## config.mk

```make
export PLATFORM = ihp-sg13g2
export DESIGN_NAME = sdr_iq_ddr_serializer_flat
export DESIGN_NICKNAME = d
export VERILOG_FILES = /design/src/rtl/sdr_tx_pkg.sv /design/src/rtl/sdr_iq_ddr_serializer_if.sv /design/src/rtl/ODDRX1F.sv /design/src/rtl/sdr_tx_fifo.sv /design/src/rtl/sdr_iq_ddr_serializer.sv /design/src/flat_wrapper.sv
export SDC_FILE = /design/constraint.sdc
export NUM_CORES = 1
export LEC_CHECK = 0
export BUFFER_PORTS_ARGS = -buffer_cell sg13g2_buf_4
export CORE_MARGIN = 17
export CORE_UTILIZATION = 55
export DETAILED_ROUTE_END_ITERATION = 8
export PLACE_DENSITY = 0.72
export SKIP_CTS_REPAIR_TIMING = 1
export SYNTH_ARGS = -nofsm -noshare
export SYNTH_HDL_FRONTEND = slang
export SYNTH_HIERARCHICAL = 1
export SYNTH_SLANG_ARGS = --single-unit
```

## constraint.sdc

```tcl
create_clock -name clk -period 4.5 [get_ports clk]
set_input_delay 0.225 -clock clk [delete_from_list [all_inputs] [get_ports clk]]
set_output_delay 0.225 -clock clk [all_outputs]
set_load 0.1 [all_outputs]
```

## src/rtl/sdr_tx_pkg.sv

```systemverilog
// Shared SDR TX/RX definitions: frame sync bits, default test pattern,
// load-source select and the frame builder shared with the RX deframer.
package sdr_tx_pkg;

   localparam logic [1:0]  SYNC_I               = 2'b01;
   localparam logic [1:0]  SYNC_Q               = 2'b10;
   localparam int unsigned MAX_SAMPLE_W         = 32;
   localparam int unsigned MAX_FRAME_W          = 2 * (MAX_SAMPLE_W + 2);
   localparam logic [31:0] TEST_PATTERN_DEFAULT = 32'h7FFF_BFFF;

   typedef logic [MAX_FRAME_W-1:0] frame_t;

   typedef enum logic [1:0] {
      SRC_IDLE,
      SRC_TEST,
      SRC_DATA,
      SRC_UNDER
   } frame_src_e;

   // {SYNC_I, I, SYNC_Q, Q} right-aligned in a max-width word; optional
   // inversion covers the whole frame including the sync bits.
   function automatic frame_t build_frame(input logic [MAX_SAMPLE_W-1:0] i,
                                          input logic [MAX_SAMPLE_W-1:0] q,
                                          input int unsigned             sample_w,
                                          input logic                    invert);
      frame_t smask;
      frame_t fmask;
      frame_t f;
      smask = (frame_t'(1) << sample_w) - frame_t'(1);
      fmask = (frame_t'(1) << (2 * sample_w + 4)) - frame_t'(1);
      f     = (frame_t'(SYNC_I) << (2 * sample_w + 2))
            | ((frame_t'(i) & smask) << (sample_w + 2))
            | (frame_t'(SYNC_Q) << sample_w)
            | (frame_t'(q) & smask);
      if (invert) begin
         f = ~f;
      end
      return f & fmask;
   endfunction

endpackage

```

## src/rtl/sdr_iq_ddr_serializer_if.sv

```systemverilog
// I/Q sample-pair handshake between the baseband source and the serializer.
interface sdr_iq_ddr_serializer_if #(
   parameter int unsigned SAMPLE_W = 14
);
   logic [SAMPLE_W-1:0] s_i;
   logic [SAMPLE_W-1:0] s_q;
   logic                s_valid;
   logic                s_ready;

   modport master (output s_i, output s_q, output s_valid, input s_ready);
   modport slave  (input s_i, input s_q, input s_valid, output s_ready);
endinterface

```

## src/rtl/ODDRX1F.sv

```systemverilog
// Behavioural stand-in for the ECP5 ODDRX1F primitive, for simulation only;
// leave it out of the synthesis file list so the vendor cell is used.
// D0 is driven while SCLK is high, D1 while SCLK is low.
module ODDRX1F (
   input  logic D0,
   input  logic D1,
   input  logic SCLK,
   input  logic RST,
   output logic Q
);
   logic d0_q;
   logic d1_q;

   // Capture both data bits on the rising edge.
   always_ff @(posedge SCLK or posedge RST) begin
      if (RST) begin
         d0_q <= 1'b0;
         d1_q <= 1'b0;
      end else begin
         d0_q <= D0;
         d1_q <= D1;
      end
   end

   assign Q = SCLK ? d0_q : d1_q;

endmodule

```

## src/rtl/sdr_tx_fifo.sv

```systemverilog
// Synchronous first-word-fall-through FIFO for sample pairs. rd_data always
// shows the oldest entry; pop consumes it. Push while full is dropped.
module sdr_tx_fifo #(
   parameter int unsigned WIDTH = 28,
   parameter int unsigned DEPTH = 8
) (
   input  logic             clk,
   input  logic             rst,
   input  logic             push,
   input  logic [WIDTH-1:0] wr_data,
   input  logic             pop,
   output logic [WIDTH-1:0] rd_data,
   output logic             full,
   output logic             empty
);
   localparam int unsigned AW = $clog2(DEPTH);

   logic [WIDTH-1:0] mem_q [DEPTH];
   logic [AW-1:0]    wr_ptr_q, wr_ptr_d;
   logic [AW-1:0]    rd_ptr_q, rd_ptr_d;
   logic [AW:0]      count_q, count_d;
   logic             push_ok;
   logic             pop_ok;

   assign full    = (count_q == (AW + 1)'(DEPTH));
   assign empty   = (count_q == '0);
   assign rd_data = mem_q[rd_ptr_q];

   // Pointer and occupancy update; refused push/pop leave state untouched.
   always_comb begin
      push_ok  = push & ~full;
      pop_ok   = pop & ~empty;
      wr_ptr_d = wr_ptr_q;
      rd_ptr_d = rd_ptr_q;
      if (push_ok) begin
         wr_ptr_d = wr_ptr_q + AW'(1);
      end
      if (pop_ok) begin
         rd_ptr_d = rd_ptr_q + AW'(1);
      end
      count_d = count_q + (AW + 1)'(push_ok) - (AW + 1)'(pop_ok);
   end

   // Control state, cleared on reset (contents become unreachable).
   always_ff @(posedge clk or posedge rst) begin
      if (rst) begin
         wr_ptr_q <= '0;
         rd_ptr_q <= '0;
         count_q  <= '0;
      end else begin
         wr_ptr_q <= wr_ptr_d;
         rd_ptr_q <= rd_ptr_d;
         count_q  <= count_d;
      end
   end

   // Storage array, no reset needed.
   always_ff @(posedge clk) begin
      if (push_ok) begin
         mem_q[wr_ptr_q] <= wr_data;
      end
   end

endmodule

```

## src/rtl/sdr_iq_ddr_serializer.sv

```systemverilog
// I/Q frame serializer: FIFO-buffered sample pairs are framed as
// {01, I, 10, Q} and shifted out MSB first, two bits per clk via ODDRX1F.
// A new frame is loaded every FRAME_W/2 clocks with no gaps.
module sdr_iq_ddr_serializer
   import sdr_tx_pkg::*;
#(
   parameter int unsigned         SAMPLE_W     = 14,
   parameter int unsigned         FIFO_DEPTH   = 8,
   parameter bit                  INVERT       = 1'b1,
   parameter frame_t              TEST_PATTERN = frame_t'(TEST_PATTERN_DEFAULT),
   parameter logic [SAMPLE_W-1:0] IDLE_I       = '0,
   parameter logic [SAMPLE_W-1:0] IDLE_Q       = '0
) (
   input  logic                     clk,
   input  logic                     rst,
   sdr_iq_ddr_serializer_if.slave   s_if,
   input  logic                     enable,
   input  logic                     mode,
   input  logic                     clr_status,
   output logic                     frame_start,
   output logic                     underflow,
   output logic [15:0]              frame_cnt,
   output logic                     ddr_out
);
   localparam int unsigned FRAME_W = 2 * (SAMPLE_W + 2);
   localparam int unsigned HALF_W  = SAMPLE_W + 2;
   localparam int unsigned CNT_W   = $clog2(HALF_W);

   localparam logic [CNT_W-1:0]   CNT_LAST   = CNT_W'(HALF_W - 1);
   localparam logic [FRAME_W-1:0] IDLE_FRAME =
      FRAME_W'(build_frame(MAX_SAMPLE_W'(IDLE_I), MAX_SAMPLE_W'(IDLE_Q), SAMPLE_W, INVERT));
   localparam logic [FRAME_W-1:0] TEST_FRAME =
      TEST_PATTERN[FRAME_W-1:0] ^ {FRAME_W{INVERT}};

   logic [FRAME_W-1:0]    shift_q, shift_d;
   logic [CNT_W-1:0]      bit_cnt_q, bit_cnt_d;
   logic                  frame_start_q, frame_start_d;
   logic                  underflow_q, underflow_d;
   logic [15:0]           frame_cnt_q, frame_cnt_d;
   logic                  ready_q, ready_d;

   logic                  load;
   logic                  fifo_push;
   logic                  fifo_pop;
   logic                  fifo_full;
   logic                  fifo_empty;
   logic [2*SAMPLE_W-1:0] fifo_rd;
   logic [FRAME_W-1:0]    data_frame;
   frame_src_e            src;

   // s_ready held low through reset, then tracks registered occupancy.
   assign s_if.s_ready = ready_q & ~fifo_full;
   assign fifo_push    = s_if.s_valid & s_if.s_ready;

   sdr_tx_fifo #(
      .WIDTH (2 * SAMPLE_W),
      .DEPTH (FIFO_DEPTH)
   ) u_fifo (
      .clk     (clk),
      .rst     (rst),
      .push    (fifo_push),
      .wr_data ({s_if.s_i, s_if.s_q}),
      .pop     (fifo_pop),
      .rd_data (fifo_rd),
      .full    (fifo_full),
      .empty   (fifo_empty)
   );

   // Load-cycle source selection, frame mux, shift/count and status update.
   always_comb begin
      load          = (bit_cnt_q == '0);
      src           = SRC_IDLE;
      fifo_pop      = 1'b0;
      data_frame    = FRAME_W'(build_frame(MAX_SAMPLE_W'(fifo_rd[2*SAMPLE_W-1 -: SAMPLE_W]),
                                           MAX_SAMPLE_W'(fifo_rd[SAMPLE_W-1:0]),
                                           SAMPLE_W, INVERT));
      shift_d       = {shift_q[FRAME_W-3:0], 2'b00};
      bit_cnt_d     = bit_cnt_q - CNT_W'(1);
      frame_start_d = 1'b0;
      underflow_d   = underflow_q;
      frame_cnt_d   = frame_cnt_q;
      ready_d       = 1'b1;

      if (!enable) begin
         src = SRC_IDLE;
      end else if (mode) begin
         src = SRC_TEST;
      end else if (!fifo_empty) begin
         src = SRC_DATA;
      end else begin
         src = SRC_UNDER;
      end

      if (clr_status) begin
         underflow_d = 1'b0;
      end

      if (load) begin
         bit_cnt_d     = CNT_LAST;
         frame_start_d = 1'b1;
         case (src)
            SRC_TEST: shift_d = TEST_FRAME;
            SRC_DATA: begin
               shift_d     = data_frame;
               fifo_pop    = 1'b1;
               frame_cnt_d = frame_cnt_q + 16'd1;
            end
            SRC_UNDER: begin
               shift_d     = IDLE_FRAME;
               underflow_d = 1'b1;
            end
            default: shift_d = IDLE_FRAME;
         endcase
      end
   end

   // Serializer and status registers.
   always_ff @(posedge clk or posedge rst) begin
      if (rst) begin
         shift_q       <= IDLE_FRAME;
         bit_cnt_q     <= CNT_LAST;
         frame_start_q <= 1'b0;
         underflow_q   <= 1'b0;
         frame_cnt_q   <= '0;
         ready_q       <= 1'b0;
      end else begin
         shift_q       <= shift_d;
         bit_cnt_q     <= bit_cnt_d;
         frame_start_q <= frame_start_d;
         underflow_q   <= underflow_d;
         frame_cnt_q   <= frame_cnt_d;
         ready_q       <= ready_d;
      end
   end

   assign frame_start = frame_start_q;
   assign underflow   = underflow_q;
   assign frame_cnt   = frame_cnt_q;

   ODDRX1F u_oddr (
      .D0   (shift_q[FRAME_W-1]),
      .D1   (shift_q[FRAME_W-2]),
      .SCLK (clk),
      .RST  (rst),
      .Q    (ddr_out)
   );

endmodule
```

## src/flat_wrapper.sv

```systemverilog
// flat-port wrapper written by rule: the top's interface ports become plain ports
module sdr_iq_ddr_serializer_flat import sdr_tx_pkg::*;
#(
   parameter int unsigned         SAMPLE_W     = 14,
   parameter int unsigned         FIFO_DEPTH   = 8,
   parameter bit                  INVERT       = 1'b1,
   parameter frame_t              TEST_PATTERN = frame_t'(TEST_PATTERN_DEFAULT),
   parameter logic [SAMPLE_W-1:0] IDLE_I       = '0,
   parameter logic [SAMPLE_W-1:0] IDLE_Q       = '0
)
  (clk, rst, enable, mode, clr_status, frame_start, underflow, frame_cnt, ddr_out, s_if_s_i, s_if_s_q, s_if_s_valid, s_if_s_ready);
  sdr_iq_ddr_serializer_if #(.SAMPLE_W(SAMPLE_W)) s_if_i ();
  input  logic clk;
  input  logic rst;
  input  logic enable;
  input  logic mode;
  input  logic clr_status;
  output logic frame_start;
  output logic underflow;
  output logic [15:0] frame_cnt;
  output logic ddr_out;
  input wire logic [$bits(s_if_i.s_i)-1:0] s_if_s_i;
  input wire logic [$bits(s_if_i.s_q)-1:0] s_if_s_q;
  input wire logic [$bits(s_if_i.s_valid)-1:0] s_if_s_valid;
  output wire logic [$bits(s_if_i.s_ready)-1:0] s_if_s_ready;
  assign s_if_i.s_i = s_if_s_i;
  assign s_if_i.s_q = s_if_s_q;
  assign s_if_i.s_valid = s_if_s_valid;
  assign s_if_s_ready = s_if_i.s_ready;
  sdr_iq_ddr_serializer #(.SAMPLE_W(SAMPLE_W), .FIFO_DEPTH(FIFO_DEPTH), .INVERT(INVERT), .TEST_PATTERN(TEST_PATTERN), .IDLE_I(IDLE_I), .IDLE_Q(IDLE_Q)) u_core (.clk(clk), .rst(rst), .s_if(s_if_i), .enable(enable), .mode(mode), .clr_status(clr_status), .frame_start(frame_start), .underflow(underflow), .frame_cnt(frame_cnt), .ddr_out(ddr_out));
endmodule
```

==> flow_metrics.env, run 1 <==
export IMPL_wl_mm=35.88
export IMPL_ir_drop_mv=4.144
export IMPL_cts_tree="done"
export IMPL_setup_viol=0
export IMPL_clock_skew_ns=0.006391
export IMPL_cp_required_ns=4.28
export IMPL_max_slew_margin_pct=81.71
export IMPL_power_leakage_nw=1129
export IMPL_netlist_cell_type_count=33
export IMPL_grt_max_degree=9
export IMPL_final_fill_count=1871
export IMPL_ant_nets=0
export IMPL_finalNonFillerCells=1216
export IMPL_synth_avg_cell_area_sq_um=26.91
export IMPL_hold_path_depth=3
export IMPL_clk_pin_slew_ns=0.03
export IMPL_place_gp_congestion=0.4639
export IMPL_io_buffers=53
export IMPL_grt_pass1_wl_mm=56.17
export IMPL_dr_pass1_iters=4
export IMPL_vias_per_cell=5.965
export IMPL_antenna_cells=0
export IMPL_status="finished clean"
export IMPL_min_from="clr_status"
export IMPL_grt_usage_pct=8.149
export IMPL_taps=0
export IMPL_power_mw=9.205
export IMPL_yosys_area_top_type="dfrbpq_1"
export IMPL_final_max_slew_violation_count=0
export IMPL_rr_worst_depth=10
export IMPL_syn2layout_area_growth_pct=16.00
export IMPL_drc=0
export IMPL_synth_seq_cells=291
export IMPL_reg2reg_to="u_core/u_fifo/mem_q[0][12]$_DFFE_PP_"
export IMPL_syn_cell_area_sq_um=24200
export IMPL_yosysWarnings=6
export IMPL_drive_gt1_share_pct=9.128
export IMPL_final_core_util_pct=65.70
export IMPL_worst_pin_slew_ns=0.4585
export IMPL_mostFrequentLayoutCells="dfrbpq_1, mux2_1, tiehi, buf_1, mux4_1"
export IMPL_ff_latch_area_sq_um=14260
export IMPL_tns_ns=0
export IMPL_synth_xor_xnor_area_share_pct=1.500
export IMPL_r2r_start="u_core/u_fifo/count_q[1]$_DFF_PP0_"
export IMPL_synth_comb_area_leader="multiplexers"
export IMPL_crit_path_end_kind="output pin"
export IMPL_clock_latency_ns=0.36
export IMPL_combinationalPowerShare_pct=17.3
export IMPL_hp_class="in -> reg"
export IMPL_grt_setup_unrepaired="false"
export IMPL_nets=1248
export IMPL_min_to="u_core/underflow$_DFF_PP0_"
export IMPL_seq_area_frac_synth_pct=58.92
export IMPL_post_dp_hpwl_mm=26.22
export IMPL_critPathMaxFanout=2
export IMPL_power_internal_mw=7.496
export IMPL_netlist_instances=899
export IMPL_design_die_area_sq_um=59410
export IMPL_sw_frac_of_total_pct=18.55
export IMPL_first_global_vias=8014
export IMPL_drt_iter0_drc=274
export IMPL_critPathKind="clk -> out"
export IMPL_p_per_area_nw_per_um2=328.0
export IMPL_power_frac_clock_pct=25.1
export IMPL_drv_cap=0
export IMPL_dp_cells=1163
export IMPL_start_util_pct=56.64
export IMPL_drv_fanout=0
export IMPL_antenna_found_initial=0
export IMPL_p_switching_mw=1.707
export IMPL_synth_area_top_cells="dfrbpq_1, mux2_1, mux4_1"
export IMPL_r2r_setup_slack_ns=2.22
export IMPL_synth_compound_area_share_pct=2.542
export IMPL_die_h_microns=243.7
export IMPL_yosys_area_share_simple_pct=3.742
export IMPL_critPathArrivalTime_ns=2.67
export IMPL_die_w_microns=243.7
export IMPL_synth_top_area_share_pct=58.92
export IMPL_num_vias=7254
export IMPL_worst_setup_path_start_kind="clock port"
export IMPL_final_common_cell="dfrbpq_1"
export IMPL_gr_total_overflow=0
export IMPL_multiInputGateArea_sq_um=8608
export IMPL_synthMuxAreaShare_pct=27.79
export IMPL_finalHoldViolCount=0
export IMPL_io_pins=54
export IMPL_pwr_share_seq_pct=57.5
export IMPL_core_sq_um=42720
export IMPL_row_count=54
export IMPL_drt_wirelength_per_cell_microns=29.50
synth_stat cells:
cell and count:
dfrbpq_1 291, mux2_1 253, mux4_1 56, buf_1 50
o21ai_1 35, nand2_1 34, a21oi_1 30, buf_8 18
inv_1 17, xnor2_1 14, buf_2 11, xor2_1 11
nand4_1 10, nor3_1 10, nor2_1 9, nand2b_1 8
buf_16 6, and2_1 5, nand3_1 5, buf_4 4
or2_1 3, or4_1 3, and4_1 2, nor2b_1 2
nor3_2 2, nor4_2 2, tiehi 2, a221oi_1 1
a22oi_1 1, and3_1 1, inv_2 1, nand3b_1 1
nor4_1 1
registers in the layout, indices dropped and copies added, names as in the netlist:
| signal | flops |
|---|---|
| u_core/bit_cnt_q | 4 |
| u_core/frame_cnt | 16 |
| u_core/frame_start | 1 |
| u_core/ready_q | 1 |
| u_core/shift_q | 32 |
| u_core/u_fifo/count_q | 4 |
| u_core/u_fifo/mem_q | 224 |
| u_core/u_fifo/rd_ptr_q | 3 |
| u_core/u_fifo/wr_ptr_q | 3 |
| u_core/u_oddr/d0_q | 1 |
| u_core/u_oddr/d1_q | 1 |
| u_core/underflow | 1 |
per-layer routing:
metal,vias up,share of wire [%],GRT usage (%),wire length (microns)
Metal1,3932,-,-,-
Metal2,3254,53,19.73,19050
Metal5,-,0,0,0
Metal4,0,1.2,0,442
Metal3,68,46,13.47,16380
layout make-up:
class	count	share of cell area (%)
clock buffer	54	7.686
timing repair buffer	129	4.680
multi-input combinational	499	30.67
tie	225	5.818
sequential	291	50.79
inverter	18	0.3555
worst max-delay path by stage:
stage / startpoint / endpoint / slack (ns) / depth (start not counted)
detailed placement: clk / ddr_out / 1.75 / 2
global route: clk / ddr_out / 1.57 / 4
finish: clk / ddr_out / 1.61 / 4
CTS: clk / ddr_out / 1.58 / 4
global placement: clk / ddr_out / 1.75 / 2
floorplan: clk / ddr_out / 1.64 / 1
through the flow:
| step | cell area [sq um] | setup slack (ns) | hold WS [ns] |
|---|---|---|---|
| floorplan | 25810 | 1.635 | 0.1836 |
| global placement | 25920 | 1.748 | 0.1855 |
| detailed placement | 25920 | 1.748 | 0.1848 |
| CTS | 28070 | 1.585 | 0.04367 |
| global route | 28070 | 1.574 | 0.04422 |
| finish | 28070 | 1.607 | 0.06979 |
worst max-delay path, cell delays in order:
cell and delay, ns:
buf_8 0.06, buf_8 0.07, mux2_1 0.13, buf_4 0.16
power groups by stage:
stage                     logic [mW]  registers, mW  clock network, mW
after detailed placement        1.59           5.34             0.0481
final                           1.59           5.30               2.31
after global routing            1.73           5.39               2.42
after global placement          1.57           5.32             0.0481
after CTS                       1.61           5.31               2.33
after floorplan                 1.40           5.20             0.0380
cell families after synthesis:
kind of cell    Yosys count
simple gates             98
buf+inv                 107
xor+xnor                 25
mux                     309
other cells               2
compound gates           67
flops                   291
Power figures use the tool's default switching activity.
==> run 2, diff against run 1 <==
--- a/config.mk
+++ b/config.mk
@@ -5,11 +5,12 @@
 export SDC_FILE = /design/constraint.sdc
 export NUM_CORES = 1
 export LEC_CHECK = 0
+export ABC_AREA = 1
 export BUFFER_PORTS_ARGS = -buffer_cell sg13g2_buf_4
 export CORE_MARGIN = 17
 export CORE_UTILIZATION = 55
 export DETAILED_ROUTE_END_ITERATION = 8
-export PLACE_DENSITY = 0.72
+export PLACE_DENSITY = 0.73
 export SKIP_CTS_REPAIR_TIMING = 1
 export SYNTH_ARGS = -nofsm -noshare
 export SYNTH_HDL_FRONTEND = slang
==> constraint.sdc (replaced) <==
create_clock -name clk -period 2.7 [get_ports clk]
set_input_delay 0.135 -clock clk [delete_from_list [all_inputs] [get_ports clk]]
set_output_delay 0.135 -clock clk [all_outputs]
set_load 0.1 [all_outputs]
==> flow_metrics.env, run 2 <==
export IMPL_row_count=54
export IMPL_grt_setup_unrepaired="false"
export IMPL_finalNonFillerCells=1715
export IMPL_crit_path_end_kind="output pin"
export IMPL_syn_cell_area_sq_um=23690
export IMPL_place_ws_ns=0.7683
export IMPL_clock_latency_ns=0.37
export IMPL_drv_cap=0
export IMPL_grt_pass1_wl_mm=68.72
export IMPL_power_leakage_nw=1045
export IMPL_synth_area_top_cells="dfrbpq_1, o21ai_1, nand2_1"
export IMPL_critPathArrivalTime_ns=1.98
export IMPL_yosysWarnings=6
export IMPL_io_pins=54
export IMPL_seq_area_frac_synth_pct=60.17
export IMPL_ant_nets=0
export IMPL_yosys_area_top_type="dfrbpq_1"
export IMPL_netlist_cell_type_count=31
export IMPL_rr_worst_depth=11
export IMPL_synth_top_area_share_pct=60.17
export IMPL_die_w_microns=241.6
export IMPL_final_max_slew_violation_count=0
export IMPL_multiInputGateArea_sq_um=7874
export IMPL_cp_required_ns=2.57
export IMPL_place_area_sq_um=26160
export IMPL_final_fill_count=2036
export IMPL_grt_usage_pct=9.838
export IMPL_min_from="mode"
export IMPL_drt_iter0_drc=600
export IMPL_design_die_area_sq_um=58350
export IMPL_p_switching_mw=3.419
export IMPL_cp_common_cell="buf_8"
export IMPL_wl_mm=42.68
export IMPL_drv_fanout=0
export IMPL_max_slew_margin_pct=78.49
export IMPL_synth_seq_cells=291
export IMPL_critPathMaxFanout=8
export IMPL_r2r_setup_slack_ns=0.75
export IMPL_tns_ns=0
export IMPL_critPathKind="clk -> out"
export IMPL_synth_most_common_cell="dfrbpq_1"
export IMPL_setup_viol=0
export IMPL_power_internal_mw=11.73
export IMPL_hp_class="in -> reg"
export IMPL_cpPeakStageDelay_ns=0.16
export IMPL_cp_top_family="buffers and inverters"
export IMPL_cts_tree="done"
export IMPL_setup_slack_ns=0.5858
export IMPL_critical_path_cell_chain="buf_8 -> buf_8 -> buf_8 -> buf_16 -> inv_2 -> nand2_2 -> nand2_2 -> buf_4"
export IMPL_syn2layout_area_growth_pct=19.50
export IMPL_post_dp_hpwl_mm=31.60
export IMPL_antenna_found_initial=0
export IMPL_worst_setup_path_start_kind="clock port"
export IMPL_first_global_vias=10450
export IMPL_hold_path_depth=4
export IMPL_combinationalPowerShare_pct=17.2
export IMPL_final_common_cell="dfrbpq_1"
export IMPL_start_util_pct=56.11
export IMPL_status="finished clean"
export IMPL_synth_avg_cell_area_sq_um=17.76
export IMPL_power_frac_clock_pct=25.3
export IMPL_ir_drop_mv=7.663
export IMPL_clock_skew_ns=0.004805
export IMPL_worst_pin_slew_ns=0.5394
export IMPL_sw_frac_of_total_pct=22.56
export IMPL_holdWs_ns=0.06821
export IMPL_vias_per_cell=5.813
export IMPL_final_core_util_pct=67.05
export IMPL_synthTopCellsByCount="dfrbpq_1, nand2_1, o21ai_1"
export IMPL_core_sq_um=42230
export IMPL_ys_flop_type="dfrbpq_1"
export IMPL_r2r_start="u_core/u_fifo/count_q[1]$_DFF_PP0_"
export IMPL_drc=0
export IMPL_taps=0
export IMPL_netlist_instances=1334
export IMPL_largest_register_ffs=224
export IMPL_dp_cells=1659
export IMPL_dr_pass1_iters=5
export IMPL_pwr_share_seq_pct=57.5
export IMPL_power_mw=15.15
export IMPL_min_to="u_core/frame_cnt[0]$_DFFE_PP0P_"
export IMPL_gr_total_overflow=0
export IMPL_grt_max_degree=9
export IMPL_antenna_cells=0
export IMPL_die_h_microns=241.6
export IMPL_startpoint="clk"
export IMPL_p_per_area_nw_per_um2=535.2
export IMPL_drt_wirelength_per_cell_microns=24.89
export IMPL_mostFrequentLayoutCells="dfrbpq_1, nand2_1, o21ai_1, tiehi, buf_1"
export IMPL_place_gp_congestion=0.4613
export IMPL_cp_num_buf_inv=6
export IMPL_finalHoldViolCount=0
export IMPL_reg2reg_to="u_core/u_fifo/mem_q[6][7]$_DFFE_PP_"
export IMPL_io_buffers=53
export IMPL_num_vias=9969
export IMPL_design_area_sq_um=28310
export IMPL_ff_latch_area_sq_um=14260
export IMPL_clk_pin_slew_ns=0.02
export IMPL_nets=1747
export IMPL_largest_register="u_core/u_fifo/mem_q"
export IMPL_drive_gt1_share_pct=7.638
export IMPL_crit_slowest_cell="buf_4"
## run 2: changes by cell type after synthesis, moves of 16 or more
cell	change
nand3_1	+24
nand2_1	+224
a221oi_1	+43
buf_8	-16
mux2_1	-232
a22oi_1	+23
buf_4	+27
mux4_1	-56
nand2b_1	+33
o21ai_1	+209
inv_1	+90
a21o_1	+16
a21oi_1	+58
## run 2: layer usage
metal / global-route usage [%] / wire length, microns / vias up
Metal4: 0.08219 / 1108 / 2
Metal3: 15.76 / 19110 / 178
Metal5: 0 / 3 / -
Metal1: - / - / 5270
Metal2: 24.39 / 22460 / 4519
## run 2: final cells by class
cell class | instances | share of cell area [%]
clock buffer | 53 | 7.459
clock inverter | 2 | 0.06408
inverter | 108 | 2.095
multi-input combinational | 841 | 27.81
sequential | 291 | 50.35
tie | 225 | 5.767
timing repair buffer | 195 | 6.453
## run 2: power by group through the flow
stage | Sequential [mW] | Clock, mW | Combinational, mW
after floorplan | 8.56 | 0.0705 | 1.98
after global placement | 8.73 | 0.0872 | 2.47
after detailed placement | 8.76 | 0.0872 | 2.56
after CTS | 8.72 | 3.86 | 2.59
after global routing | 8.84 | 4.01 | 2.96
final | 8.72 | 3.83 | 2.60
## run 2: worst max path at each step
stage | to | slack (ns) | depth (start not counted)
floorplan | u_core/u_fifo/mem_q[0][10]$_DFFE_PP_ | 0.78 | 12
global route | ddr_out | 0.54 | 8
global placement | u_core/u_fifo/mem_q[6][10]$_DFFE_PP_ | 0.82 | 11
finish | ddr_out | 0.59 | 8
CTS | ddr_out | 0.56 | 8
detailed placement | u_core/u_fifo/mem_q[0][2]$_DFFE_PP_ | 0.77 | 12
## run 2: worst register-to-register path, stage by stage, from the launching register on
cell	delay (ns)
dfrbpq_1	0.22
nor2_2	0.07
nand2_2	0.05
inv_1	0.03
nor2b_1	0.08
and2_1	0.12
nand2_2	0.17
inv_4	0.06
nand3_1	0.44
buf_1	0.27
buf_1	0.18
o21ai_1	0.13
## run 2: logic make-up (layout without fill, tap and decap cells)
kind of cell / count (synthesis) / after routing / synth area share (%)
buf+inv: 200 / 358 / 6.540
xor+xnor: 23 / 23 / 1.409
mux: 21 / 21 / 1.608
simple gates: 381 / 381 / 12.85
other cells: 2 / 225 / 0.06126
compound gates: 416 / 416 / 17.36
flops: 291 / 291 / 60.17
==> run 3, diff against run 2 <==
==> constraint.sdc (replaced) <==
create_clock -name clk -period 2.2 [get_ports clk]
set_input_delay 0.11 -clock clk [delete_from_list [all_inputs] [get_ports clk]]
set_output_delay 0.11 -clock clk [all_outputs]
set_load 0.1 [all_outputs]
==> flow_metrics.env, run 3 (synthesis results as in run 2) <==
export IMPL_worst_setup_path_start_kind="clock port"
export IMPL_clock_latency_ns=0.37
export IMPL_critPathArrivalTime_ns=1.72
export IMPL_critPathKind="clk -> out"
export IMPL_drt_iter0_drc=575
export IMPL_grt_setup_unrepaired="false"
export IMPL_clk_pin_slew_ns=0.02
export IMPL_drv_cap=0
export IMPL_dr_pass1_iters=4
export IMPL_grt_pass1_wl_mm=68.32
export IMPL_drt_metal2_wl_mm=22.57
export IMPL_drt_wirelength_per_cell_microns=25.10
export IMPL_critPathMaxFanout=8
export IMPL_power_mw=18.64
export IMPL_crit_path_end_kind="output pin"
export IMPL_power_frac_clock_pct=25.2
export IMPL_design_die_area_sq_um=58350
export IMPL_setup_viol=0
export IMPL_wl_metal3_mm=19.53
export IMPL_worst_pin_slew_ns=0.4653
export IMPL_ir_drop_mv=10.29
export IMPL_core_sq_um=42230
export IMPL_hold_path_depth=4
export IMPL_drv_fanout=0
export IMPL_final_max_slew_violation_count=0
export IMPL_pwr_share_seq_pct=57.3
export IMPL_syn2layout_area_growth_pct=19.79
export IMPL_finalHoldViolCount=0
export IMPL_tns_ns=0
export IMPL_antenna_found_initial=0
export IMPL_status="finished clean"
export IMPL_place_gp_congestion=0.4604
export IMPL_grt_usage_pct=9.861
export IMPL_metal4WireLength_mm=1.097
export IMPL_combinationalPowerShare_pct=17.5
export IMPL_ant_nets=0
export IMPL_drive_gt1_share_pct=7.840
export IMPL_power_internal_mw=14.42
export IMPL_setup_slack_ns=0.3655
export IMPL_place_ws_ns=0.4174
export IMPL_largest_register="u_core/u_fifo/mem_q"
export IMPL_die_h_microns=241.6
export IMPL_post_dp_hpwl_mm=31.79
export IMPL_drc=0
export IMPL_cp_required_ns=2.09
export IMPL_nets=1754
export IMPL_first_global_vias=10350
export IMPL_vias_per_cell=5.859
export IMPL_io_buffers=53
export IMPL_p_per_area_nw_per_um2=656.6
export IMPL_hp_class="in -> reg"
export IMPL_p_switching_mw=4.216
export IMPL_antenna_cells=0
export IMPL_mostFrequentLayoutCells="dfrbpq_1, nand2_1, o21ai_1, tiehi, buf_1"
export IMPL_taps=0
export IMPL_num_vias=10090
export IMPL_clock_skew_ns=0.007840
export IMPL_max_slew_margin_pct=81.44
export IMPL_wl_mm=43.22
export IMPL_gr_total_overflow=0
export IMPL_sw_frac_of_total_pct=22.62
export IMPL_grt_max_degree=9
export IMPL_rr_worst_depth=11
export IMPL_cts_tree="done"
export IMPL_final_common_cell="dfrbpq_1"
export IMPL_largest_register_ffs=224
export IMPL_power_leakage_nw=1049
export IMPL_io_pins=54
export IMPL_start_util_pct=56.11
export IMPL_die_w_microns=241.6
export IMPL_row_count=54
## run 3: cell count changes in the layout (fill, tap and decap cells not counted), sizes merged
cell	before	now
buf	245	252
## run 3: cell type report
class                      instances  area [sq um]
timing repair buffer             202          1896
sequential                       291         14260
clock buffer                      53          2112
tie                              225          1633
fill                            1995         13850
clock inverter                     2         18.14
multi-input combinational        841          7874
inverter                         108         593.3
## run 3: path summary, 6_finish.rpt
| kind | startpoint | end | slack [ns] |
|---|---|---|---|
| worst max-delay path | clk | ddr_out | 0.37 |
| max in group asynchronous | rst | u_core/shift_q[11]$_DFF_PP1_ | 1.16 |
| worst min register to register | u_core/shift_q[30]$_DFF_PP0_ | u_core/u_oddr/d1_q$_DFF_PP0_ | 0.19 |
| worst max register to register | u_core/u_fifo/count_q[2]$_DFF_PP0_ | u_core/u_fifo/mem_q[1][12]$_DFFE_PP_ | 0.40 |
| min in group asynchronous | rst | u_core/u_oddr/d0_q$_DFF_PP0_ | 0.36 |
| worst min-delay path | mode | u_core/frame_cnt[0]$_DFFE_PP0P_ | 0.04 |
## run 3: layer usage
metal	part of all wire, %	up-vias	global-route usage [%]
Metal4	2.5	2	0.05230
Metal5	0.053	-	0
Metal1	-	5295	-
Metal2	52	4625	23.73
Metal3	45	167	16.38
## run 3: worst max-delay path, cell delays in order
cell and delay, ns:
buf_8 0.06, buf_8 0.10, buf_8 0.11, buf_16 0.09, inv_2 0.03, nand2_2 0.04, nand2_2 0.03, buf_4 0.16
## run 3: power groups by stage
stage          logic, mW  registers, mW  clock network [mW]
6_report            3.27           10.7                4.69
5_1_grt             3.70           10.8                4.92
4_1_cts             3.25           10.7                4.73
3_5_place_dp        3.21           10.7               0.107
3_3_place_gp        3.10           10.7               0.107
2_1_floorplan       2.43           10.5              0.0865
## run 3: per-stage QoR
stage	hold WS [ns]	instances	utilization, %	instance area (sq um)
after detailed placement	0.1891	1666	62.10	26230
after global routing	0.03364	1722	67.21	28380
after CTS	-0.1216	1719	67.10	28330
final	0.04364	1722	67.21	28380
after global placement	0.1929	1666	62.10	26230
after floorplan	0.1836	1557	-	25310
